File: src/rtl/mac_result_drain.sv
// Result drain behind the MAC engine: buffers {mode, sum} results in a small FIFO
// and serializes each one as 1/2/4 LSW-first 32-bit beats, depending on the captured mode.
module mac_result_drain #(
    parameter int DEPTH = 2,
    parameter int SUM_W = 128,
    parameter int CNT_W = 16
) (
    input  logic             clk,
    input  logic             nrst,
    input  logic             mac_valid,
    output logic             mac_ready,
    input  logic [SUM_W-1:0] mac_sum,
    input  logic [3:0]       mac_mode,
    output logic [31:0]      out_data,
    output logic             out_valid,
    input  logic             out_ready,
    output logic             out_last,
    output logic [1:0]       out_beat,
    output logic [CNT_W-1:0] result_count
);

    localparam int PTR_W  = (DEPTH > 1) ? $clog2(DEPTH) : 1;
    localparam int OCC_W  = $clog2(DEPTH + 1);
    localparam int NWORDS = SUM_W / 32;
    localparam logic [OCC_W-1:0] FULL_OCC = OCC_W'(DEPTH);

    logic [3:0]       mode_mem [DEPTH];
    logic [SUM_W-1:0] sum_mem  [DEPTH];

    logic [PTR_W-1:0] wr_ptr;
    logic [PTR_W-1:0] rd_ptr;
    logic [OCC_W-1:0] occ;
    logic [1:0]       beat_cnt;

    logic [3:0]       head_mode;
    logic [SUM_W-1:0] head_sum;
    logic [1:0]       last_beat;
    logic [31:0]      head_word;
    logic             is_last;
    logic             push;
    logic             beat_fire;
    logic             pop;

    assign head_mode = mode_mem[rd_ptr];
    assign head_sum  = sum_mem[rd_ptr];

    // Reserved modes fall back to the widest serialization.
    always_comb begin
        case (head_mode)
            4'd1:    last_beat = 2'd1;
            4'd2:    last_beat = 2'd0;
            default: last_beat = 2'd3;
        endcase
    end

    always_comb begin
        head_word = '0;
        for (int k = 0; k < NWORDS && k < 4; k++) begin
            if (beat_cnt == k[1:0]) begin
                head_word = head_sum[32*k +: 32];
            end
        end
    end

    assign mac_ready = (occ != FULL_OCC);
    assign out_valid = (occ != '0);
    assign is_last   = (beat_cnt == last_beat);
    assign push      = mac_valid && mac_ready;
    assign beat_fire = out_valid && out_ready;
    assign pop       = beat_fire && is_last;

    assign out_data = out_valid ? head_word : 32'd0;
    assign out_beat = beat_cnt;
    assign out_last = out_valid && is_last;

    // Storage is not reset; out_data is masked while the FIFO is empty.
    always_ff @(posedge clk) begin
        if (nrst && push) begin
            mode_mem[wr_ptr] <= mac_mode;
            sum_mem[wr_ptr]  <= mac_sum;
        end
    end

    always_ff @(posedge clk) begin
        if (!nrst) begin
            wr_ptr       <= '0;
            rd_ptr       <= '0;
            occ          <= '0;
            beat_cnt     <= '0;
            result_count <= '0;
        end else begin
            if (push) begin
                wr_ptr <= wr_ptr + 1'b1;
            end
            if (beat_fire) begin
                if (is_last) begin
                    beat_cnt     <= '0;
                    rd_ptr       <= rd_ptr + 1'b1;
                    result_count <= result_count + 1'b1;
                end else begin
                    beat_cnt <= beat_cnt + 1'b1;
                end
            end
            case ({push, pop})
                2'b10:   occ <= occ + 1'b1;
                2'b01:   occ <= occ - 1'b1;
                default: occ <= occ;
            endcase
        end
    end

endmodule

File: config.mk
export PLATFORM = ihp-sg13g2
export DESIGN_NAME = mac_result_drain
export DESIGN_NICKNAME = d
export VERILOG_FILES = /design/src/rtl/mac_result_drain.sv
export SDC_FILE = /design/constraint.sdc
export NUM_CORES = 1
export LEC_CHECK = 0
export BUFFER_PORTS_ARGS = -buffer_cell sg13g2_buf_4
export CORE_AREA = 20 20 253 256
export CTS_CLUSTER_SIZE = 7
export DETAILED_ROUTE_END_ITERATION = 8
export DIE_AREA = 0 0 273 276
export PLACE_DENSITY_LB_ADDON = 0.25
export SLEW_MARGIN = 30
export SYNTH_ARGS = -nofsm -noshare
export SYNTH_HDL_FRONTEND = slang
export SYNTH_SLANG_ARGS = --single-unit
File: constraint.sdc
create_clock -name clk -period 2.4 [get_ports clk]
set_clock_uncertainty 0.05 [all_clocks]
set_input_delay 0.48 -clock clk [delete_from_list [all_inputs] [get_ports clk]]
set_output_delay 0.48 -clock clk [all_outputs]
set_load 0.02 [all_outputs]
==> key figures, run 1 <==
Timing
  – Slew @ Worst Pin: about 0.34 ns
  – Headroom to the max-slew limit: 86.5%
  – Max-fanout violation count: 0
  – Fmax: 475 MHz
  – RSZ-0062 raised after global routing: false
  – Setup TNS: 0 ns
  – Max-slew violation count: 0
  – Setup Viol. Count Final: 0
  – Final Cycle Share: 87.7%
  – Final Hold Viols: 0
  – Period minus WS final: ~2.1 ns

Power
  – Net Sw Frac: roughly 17%
  – Int Power: 0.0129 W
  – Net Sw Power: approximately 0.0027 W
  – Pwr dens: slightly below 500 mW/mm^2
  – Clk pwr share: between 20% and 30%
  – Worst vdd ir: 0.00414 V
  – Leak Pwr: around 1700 nW
  – Sequential Power Share: a little under three fifths
  – Combinational Power Share: about an eighth

Synthesis
  – Top cells by area, synth: dfrbpq_1 58%, mux2_1 20%, mux4_1 10%
  – Sequential area share after synthesis: between 50% and 60%
  – Post-synth top flop: dfrbpq_1
  – Syn Area/Cell: 26.5 um^2
  – Simple-Gate Fraction of Synth Area: about 5.4%
  – Main combinational cell family by area after synthesis: multiplexers
  – Cell count after synthesis: roughly 910
  – Compound-Gate Fraction of Synth Area: 2.56%
  – Post-synthesis mux area share: 30.4%
  – XOR/XNOR Fraction of Synth Area: less than 1%
  – Synth Cell Area: 0.0241 mm^2
  – #FFs+latches synth: about 290
  – Area leader, netlist: dfrbpq_1
  – Post-synthesis cell type count: 34
  – Top cell type's share of synthesized area: approximately three fifths
  – Count of warnings emitted by yosys: 1

Setup path
  – CP Class: reg -> out
  – Arr. time, crit path: ~1.6 ns
  – Crit end category: output port
  – Data required time at the worst endpoint: 1.87 ns
  – CP Launch Type: flip-flop
  – Critical path fanouts, max: 8

Route
  – Vias: 8075
  – DRT iter0 DRCs: just over 200
  – # DRC: 0
  – Drt first pass iters: 4
  – Drt wl/cell: a little under 30 um
  – Via density: 5.47
  – WL final: 43100 um
  – Final ANT Viol Nets: 0

Global route
  – Number of global-route vias before repair: ~9200
  – First-pass GRT wire length: 66300 um
  – Largest net degree at the start of global routing: 9
  – Gr usage total: 7.48%
  – Initial antenna violation count: 0
  – Total grt overflow: 0

Layout
  – Post-layout util: approximately three fifths
  – Area of the multi-input gates: ~0.0093 mm^2
  – Commonest non-fill, non-tap cells in the layout: 287 x dfrbpq_1, 287 x tiehi, 269 x mux2_1
  – Area growth from synthesis to layout: 30.9%
  – Share of cells above drive strength 1: about a fifth
  – FF+latch area: 0.0141 mm^2
  – Nets: about 1600
  – ANT cells: 0
  – Fillers: 2594

Floorplanning
  – Number of cell rows: between 60 and 70
  – Die Width: 273 um
  – I/O pins: 189
  – Well Taps: 0
  – Die area: between 0.07 and 0.08 mm^2
  – Initial core utilization: about 45%
  – Die H: 276 um
  – Core area: approximately 0.054 mm^2

Clock tree
  – Clk buf depth: 3
  – Cts hold-fix bufs: 0
  – Clk sinks: around 290
  – Clock slew at reported path FFs: about 0.02 ns
  – H-Tree Depth: 3
  – Worst skew pair latency: 0.31 ns
  – Setup Buffers After CTS: 0
  – CTS tree: done
  – Root Buffer: buf_8
  – Resize count post-CTS: 0
  – Num CTS Buffers: 50

Min path
  – Hold crit path type: reg -> reg

Placed design
  – Post-DP HPWL: 34100 um
  – PortBufs: ~190
  – GPL Wtd Cong: approximately 0.51

Outcome
  – Result of the run: finished clean

Run
  – Max-cap violations: 0
-- cell families (layout without fill, tap and decap cells) --
family | Yosys count | after routing
AO/OA/AOI/OAI | 67 | 67
XOR/XNOR | 5 | 5
buffers and inverters | 73 | 354
flip-flops | 287 | 287
multiplexers | 333 | 333
other | 1 | 287
AND/OR/NAND/NOR | 143 | 143
-- worst max-delay path, cell delays in order (launching register included) --
cell and delay, ns:
dfrbpq_1 0.36, buf_1 0.34, mux4_1 0.24, nand2b_1 0.07
a21oi_1 0.12, buf_4 0.14
-- worst paths after layout --
path	slack, ns	endpoint	cells past startpoint	start
setup / recovery	0.29	out_data[10]	5	out_beat[1]$_SDFFE_PN0P_
hold / removal	0.26	sum_mem[1][47]$_DFFE_PP_	1	sum_mem[1][47]$_DFFE_PP_
setup reg to reg	0.64	result_count[1]$_SDFFE_PN0P_	9	flip-flop
hold reg to reg	0.26	sum_mem[1][47]$_DFFE_PP_	1	sum_mem[1][47]$_DFFE_PP_
-- power groups by stage --
stage,sequential (W),clock [W],combinational (W)
after CTS,0.00894,0.00469,0.00210
after detailed placement,0.00899,0,0.00208
after global placement,0.00895,0,0.00206
after global routing,0.00905,0.00486,0.00227
final,0.00892,0.00464,0.00209
after floorplan,0.00877,0,0.00157
-- final cells by class --
class                           instances  share of cell area, %
Clock buffer                           57                   7.59
Inverter                                5                 0.0864
Multi-Input combinational cell        548                   29.6
Sequential cell                       287                   44.6
Tie cell                              287                   6.61
Timing Repair Buffer                  292                   11.5
-- registers in the layout, summed over array words and instances (netlist names), named ones only --
name          cells
rd_ptr            1
occ               2
mode_mem          8
sum_mem         256
out_beat          2
result_count     16
wr_ptr            1
-- Yosys cell counts (5+ instances only) --
| cell type | instances |
|---|---|
| inv_1 | 5 |
| mux2_1 | 269 |
| buf_2 | 31 |
| nand2b_1 | 36 |
| nand4_1 | 5 |
| dfrbpq_1 | 287 |
| buf_1 | 29 |
| a21oi_1 | 49 |
| o21ai_1 | 16 |
| nand3_1 | 9 |
| mux4_1 | 64 |
| and2_1 | 5 |
| nand2_1 | 42 |
| nor2_1 | 14 |
| or3_1 | 9 |
-- metal layers --
layer | share of wire (%) | vias to the layer above | global-route usage [%] | wire, um
Metal1 | - | 4462 | - | -
Metal2 | 56 | 3591 | 18.2 | 24000
Metal3 | 44 | 22 | 12.2 | 19000
Metal4 | 0.15 | 0 | 0 | 64
Metal5 | 0 | - | 0 | 0
-- stage by stage --
step,hold WS (ns),cells,total power [W],setup slack [ns],area (um^2)
3_3_place_gp,0.258,1419,0.0110,0.566,29100
4_1_cts,0.263,1476,0.0157,0.237,31500
6_report,0.264,1476,0.0156,0.295,31500
2_1_floorplan,0.249,1195,0.0103,0.698,26100
3_5_place_dp,0.259,1419,0.0111,0.557,29100
5_1_grt,0.265,1476,0.0162,0.135,31500
Power figures use the tool's default switching activity.
==> inputs of run 2 (changes only) <==
- CELL_PAD_IN_SITES_DETAIL_PLACEMENT: default -> 1
- CELL_PAD_IN_SITES_GLOBAL_PLACEMENT: default -> 1
==> run 2 against run 1 <==
Net effect:
- global-route usage up 0.41 points
- die area did not move
- combinational power about the same
- via count is 0.15% higher
- non-clock buffer count unchanged
- register-to-register slack worse by 0.09 ns
- setup slack got worse by 0.068 ns
- critical path depth rose by 1
- clock power about the same
- final area hardly changed
- first-iteration DRC count up 23%
- routed wire length is 5.9% higher
- critical path type unchanged
- critical endpoint is now out_data[18]
- largest cell class unchanged
- highest routed layer unchanged
==> key figures, run 2 (synthesized netlist as in run 1, its figures left out) <==
Clock tree
  – Clock slew at reported path FFs: 0.03 ns (about the same)
  – Cts hold-fix bufs: 0 (unchanged)
  – Setup Buffers After CTS: 0 (unchanged)
  – H-Tree Depth: 3 (unchanged)
  – Num CTS Buffers: 50 (unchanged)
  – Root Buffer: buf_8
  – Clk buf depth: 3 (unchanged)
  – Resize count post-CTS: 0 (unchanged)
  – CTS tree: done
  – Worst skew pair latency: 0.32 ns (about the same)
  – Clk sinks: 287 (unchanged)

Layout
  – Share of cells above drive strength 1: 18.4% (-0.47 points)
  – Nets: 1607 (unchanged)
  – Fillers: 3035 (+17%)
  – ANT cells: 0 (unchanged)
  – Largest register FFs: 256 (unchanged)
  – Area growth from synthesis to layout: 30.8% (about the same)
  – Commonest non-fill, non-tap cells in the layout: 287 x dfrbpq_1, 287 x tiehi, 269 x mux2_1
  – Fin cells: 1476 (unchanged)
  – Top Registers: sum_mem: 256 flops, result_count: 16 flops, mode_mem: 8 flops
  – Top reg by flops: sum_mem

Setup path
  – Critical path fanouts, max: 8 (unchanged)
  – Reg2reg end: result_count[7]$_SDFFE_PN0P_
  – CP Class: reg -> out
  – Data required time at the worst endpoint: 1.87 ns (about the same)
  – Arr. time, crit path: 1.64 ns (+0.06 ns)
  – R2R depth: 9 (unchanged)
  – Crit end category: output port
  – CP Launch Type: flip-flop
  – Reg2Reg Setup Slack: 0.55 ns (-0.09 ns)

Placed design
  – Cells after DPL: 1419 (unchanged)
  – PortBufs: 188 (unchanged)
  – Post-DP HPWL: 35900 um (+5.2%)
  – GPL Wtd Cong: 0.525 (+2.4%)

Min path
  – Hold_sp: sum_mem[0][8]$_DFFE_PP_
  – Worst Hold Endpoint: sum_mem[0][8]$_DFFE_PP_
  – Hold crit path type: reg -> reg
  – Hold path depth: 1 (unchanged)

Power
  – Worst vdd ir: 0.00482 V (+16%)
  – Overall power: 0.0157 W (+0.33%)
  – Leak Pwr: 1530 nW (-7.6%)
  – Pwr dens: 499 mW/mm^2 (+0.41%)

Route
  – Vias: 8087 (+0.15%)
  – Drt first pass iters: 4 (unchanged)
  – # DRC: 0 (unchanged)
  – Via density: 5.48 (+0.15%)
  – Final ANT Viol Nets: 0 (unchanged)
  – Drt wl/cell: 30.9 um (+5.9%)
  – WL final: 45600 um (+5.9%)
  – DRT iter0 DRCs: 255 (+23%)

Floorplanning
  – Number of cell rows: 61 (unchanged)
  – Core area: 0.0537 mm^2 (unchanged)
  – Die H: 276 um (unchanged)
  – Well Taps: 0 (unchanged)
  – Initial core utilization: 44.8% (unchanged)
  – I/O pins: 189 (unchanged)
  – Die Width: 273 um (unchanged)
  – Die area: 0.0753 mm^2 (unchanged)

Timing
  – Setup Viol. Count Final: 0 (unchanged)
  – Slew @ Worst Pin: 0.657 ns (+0.318 ns)
  – Setup TNS: 0 ns (unchanged)
  – Max-fanout violation count: 0 (unchanged)
  – Period minus WS final: 2.17 ns (+0.0678 ns)
  – Max-slew violation count: 0 (unchanged)
  – Headroom to the max-slew limit: 73.8% (-13 points)
  – Final Cycle Share: 90.5% (+2.8 points)
  – Final Hold Viols: 0 (unchanged)
  – Fmax: 460 MHz (-3.1%)
  – RSZ-0062 raised after global routing: false

Global route
  – Gr usage total: 7.89% (+0.41 points)
  – Number of global-route vias before repair: 9437 (+2.1%)
  – Largest net degree at the start of global routing: 9 (unchanged)
  – Total grt overflow: 0 (unchanged)
  – First-pass GRT wire length: 69100 um (+4.3%)
  – Initial antenna violation count: 0 (unchanged)

Outcome
  – Result of the run: finished clean

Run
  – Max-cap violations: 0 (unchanged)
-- run 2: cell types whose count changed in the layout (fill, tap and decap cells not counted) --
| cell | delta |
|---|---|
| buf_1 | +7 |
| buf_2 | -5 |
| buf_4 | -2 |
-- run 2: cell type report --
class                   count  area [um^2]  area share, %
flip-flops and latches    287        14100           44.7
multi-input cells         548         9320           29.6
repair buffers            292         3600           11.4
clock buffers              57         2390           7.59
tie cells                 287         2080           6.62
inverters                   5         27.2         0.0865
-- run 2: how the worst max path moves through the flow --
| stage | slack, ns | endpoint | depth (start not counted) | startpoint |
|---|---|---|---|---|
| 3_3_place_gp | 0.47 | out_data[20] | 5 | occ[0]$_SDFFE_PN0P_ |
| 2_1_floorplan | 0.70 | out_data[10] | 6 | out_beat[1]$_SDFFE_PN0P_ |
| 3_5_place_dp | 0.41 | result_count[5]$_SDFFE_PN0P_ | 8 | out_ready |
| 5_1_grt | 0.005 | out_data[18] | 6 | out_beat[0]$_SDFFE_PN0P_ |
| 4_1_cts | 0.11 | out_data[18] | 5 | occ[0]$_SDFFE_PN0P_ |
| 6_report | 0.23 | out_data[18] | 6 | out_beat[0]$_SDFFE_PN0P_ |
-- run 2: metal layers --
layer	track usage, %	wire length, um
Metal2	18.6	24600
Metal4	0	55
Metal5	0	0
Metal3	13.4	21000
-- run 2: power breakdown --
part | internal (W) | switching (W) | total, W
Combinational | 0.00139 | 0.000733 | 0.00212
Clock | 0.00316 | 0.00148 | 0.00464
Sequential | 0.00841 | 0.000527 | 0.00893
-- run 2: stage by stage --
| stage | hold WS (ns) | setup slack (ns) | area [um^2] | util, % |
|---|---|---|---|---|
| after floorplan | 0.249 | 0.698 | 26100 | - |
| after global placement | 0.258 | 0.468 | 29100 | 54.2 |
| after detailed placement | 0.261 | 0.411 | 29100 | 54.2 |
| after CTS | 0.269 | 0.111 | 31500 | 58.6 |
| after global routing | 0.259 | 0.00529 | 31500 | 58.6 |
| final | 0.264 | 0.227 | 31500 | 58.6 |
-- run 2: critical path, stage by stage (launching register included) --
cell and delay (ns):
dfrbpq_1 0.28, buf_1 0.26, buf_1 0.31, mux4_1 0.16, nand2b_1 0.07, a21oi_1 0.11
buf_4 0.13
==> inputs of run 3 (changes only) <==
- clock period: 2.4 -> 2 ns (I/O delays scaled with it)
==> run 3 against run 2 <==
Net effect:
- clock power is 21% higher
- first-iteration DRC count is 1.2% higher
- core utilization grew 0.18 points
- total power rose by 20%
- sequential power increased by 20%
- routed wire length is 1.1% higher
- cell count is essentially flat
- setup slack got worse by 0.096 ns
- combinational power is 20% higher
- register-to-register slack got worse by 0.16 ns
- die area unchanged
- worst hold slack worse by 0.035 ns
- critical endpoint is now out_data[9]
- largest power group unchanged
- highest routed layer is now Metal5
==> key figures, run 3 (synthesized netlist as in run 1, its figures left out) <==
Floorplanning
  – Initial core utilization: 44.8% (unchanged)
  – Number of cell rows: 61 (unchanged)
  – Die Width: 273 um (unchanged)
  – Die area: 0.0753 mm^2 (unchanged)
  – Die H: 276 um (unchanged)
  – I/O pins: 189 (unchanged)
  – Core area: 0.0537 mm^2 (unchanged)
  – Well Taps: 0 (unchanged)

Power
  – Net Sw Power: 0.00334 W (+22%)
  – Clk pwr share: 29.7% (about the same)
  – Leak Pwr: 1520 nW (-0.40%)
  – Overall power: 0.0189 W (+20%)
  – Pwr dens: 599 mW/mm^2 (+20%)
  – Combinational Power Share: 13.5% (about the same)
  – Int Power: 0.0156 W (+20%)
  – Worst vdd ir: 0.00747 V (+55%)
  – Sequential Power Share: 56.8% (about the same)
  – Net Sw Frac: 17.7% (+0.23 points)

Layout
  – Area of the multi-input gates: 0.00932 mm^2 (about the same)
  – ANT cells: 0 (unchanged)
  – Top reg by flops: sum_mem
  – Largest register FFs: 256 (unchanged)
  – Top Registers: sum_mem: 256 flops, result_count: 16 flops, mode_mem: 8 flops
  – FF+latch area: 0.0141 mm^2 (about the same)
  – Fillers: 3036 (+0.033%)
  – Post-layout util: 58.8% (+0.18 points)
  – Share of cells above drive strength 1: 20.2% (+1.8 points)
  – Area growth from synthesis to layout: 31.2%
  – Commonest non-fill, non-tap cells in the layout: 287 x tiehi, 285 x dfrbpq_1, 269 x mux2_1
  – Nets: 1608 (+0.062%)
  – Leading cell type in the layout, fill and taps excluded: tiehi

Route
  – Via density: 5.45 (-0.51%)
  – Drt first pass iters: 4 (unchanged)
  – Vias: 8051 (-0.45%)
  – # DRC: 0 (unchanged)
  – Drt wl/cell: 31.2 um (+1.1%)
  – Final ANT Viol Nets: 0 (unchanged)
  – DRT iter0 DRCs: 258 (+1.2%)
  – WL final: 46200 um (+1.1%)

Timing
  – Final Hold Viols: 0 (unchanged)
  – RSZ-0062 raised after global routing: false
  – Fmax: approximately 530 MHz
  – Slew @ Worst Pin: 0.293 ns (-0.364 ns)
  – Setup TNS: 0 ns (unchanged)
  – Headroom to the max-slew limit: 88.3% (+15 points)
  – Period minus WS final: around 1.9 ns
  – Max-fanout violation count: 0 (unchanged)
  – Setup Viol. Count Final: 0 (unchanged)
  – Max-slew violation count: 0 (unchanged)
  – Final Cycle Share: between 90 and 100%

Clock tree
  – CTS tree: done
  – Clk buf depth: 3 (unchanged)
  – Clk sinks: 287 (unchanged)
  – Root Buffer: buf_8
  – Clock slew at reported path FFs: 0.02 ns (about the same)
  – Worst skew pair latency: 0.31 ns (about the same)
  – Setup Buffers After CTS: 0 (unchanged)
  – H-Tree Depth: 3 (unchanged)
  – Num CTS Buffers: 50 (unchanged)

Setup path
  – CP Class: reg -> out
  – Crit path launch: out_beat[1]$_SDFFE_PN0P_
  – Worst r2r src: occ[0]$_SDFFE_PN0P_
  – Arr. time, crit path: 1.42 ns (-0.22 ns)
  – Critical path fanouts, max: 7 (-1)
  – CP Launch Type: flip-flop
  – Data required time at the worst endpoint: 1.55 ns (-0.32 ns)
  – Crit end category: output port

Placed design
  – PortBufs: 188 (unchanged)
  – Post-DP HPWL: 35800 um (-0.16%)
  – GPL Wtd Cong: 0.528 (+0.59%)

Global route
  – Number of global-route vias before repair: 9523 (+0.91%)
  – Largest net degree at the start of global routing: 9 (unchanged)
  – First-pass GRT wire length: 70200 um (+1.5%)
  – Gr usage total: 7.99% (+0.095 points)
  – Initial antenna violation count: 0 (unchanged)
  – Total grt overflow: 0 (unchanged)

Run
  – Max-cap violations: 0 (unchanged)

Min path
  – Hold crit path type: in -> reg
  – Hold_sp: mac_sum[62]

Outcome
  – Result of the run: finished clean
==> run 3: changes by cell type in the layout (fill, tap and decap cells not counted) <==
cell	previous run	this run
nor2_2	1	2
nor2_1	14	13
buf_2	10	27
buf_4	190	197
dfrbpq_2	0	2
dfrbpq_1	287	285
buf_1	87	64
==> run 3: power groups by stage <==
| stage | clock network [W] | logic, W | registers (W) |
|---|---|---|---|
| detailed placement | 0 | 0.00254 | 0.0108 |
| global route | 0.00589 | 0.00277 | 0.0109 |
| CTS | 0.00567 | 0.00257 | 0.0108 |
| floorplan | 0 | 0.00189 | 0.0105 |
| finish | 0.00561 | 0.00255 | 0.0107 |
| global placement | 0 | 0.00249 | 0.0108 |
==> run 3: through the flow <==
stage | cells | instance area [um^2] | setup slack (ns) | hold WS, ns
final | 1477 | 31600 | 0.131 | 0.229
after global routing | 1477 | 31600 | 0.0152 | 0.179
after CTS | 1477 | 31500 | 0.00713 | 0.194
after detailed placement | 1420 | 29100 | 0.274 | 0.260
after global placement | 1420 | 29100 | 0.273 | 0.258
after floorplan | 1195 | 26100 | 0.378 | 0.249
==> run 3: path summary, 6_finish.rpt <==
kind	slack [ns]	end	cells after the start
setup / recovery	0.13	out_data[9]	6
hold / removal	0.23	sum_mem[0][62]$_DFFE_PP_	2
setup reg to reg	0.39	sum_mem[1][8]$_DFFE_PP_	6
hold reg to reg	0.26	sum_mem[0][29]$_DFFE_PP_	1
==> run 3: layout make-up <==
| class | instances | share of cell area [%] |
|---|---|---|
| flip-flops and latches | 287 | 44.5 |
| multi-input cells | 548 | 29.5 |
| repair buffers | 293 | 11.7 |
| clock buffers | 57 | 7.57 |
| tie cells | 287 | 6.60 |
| inverters | 5 | 0.0862 |
==> run 3: routing by layer <==
layer   GRT usage, %  up-vias  wire, um
Metal3          13.5       24     21000
Metal4             0        4        72
Metal5             0        -        14
Metal1             -     4458         -
Metal2          18.8     3565     25000
==> run 3: critical path, cell delays in order, from the launching register on <==
cell      delay [ns]
dfrbpq_1        0.27
buf_4           0.21
buf_2           0.16
mux4_1          0.25
nand2_1         0.05
a21oi_1         0.07
buf_4           0.10
==> run 3: what timing repair did <==
action | in CTS | in global routing
hold buffers | 0 | 0
gates resized for setup | 5 | 15
endpoints found under the setup margin | 21 | 27
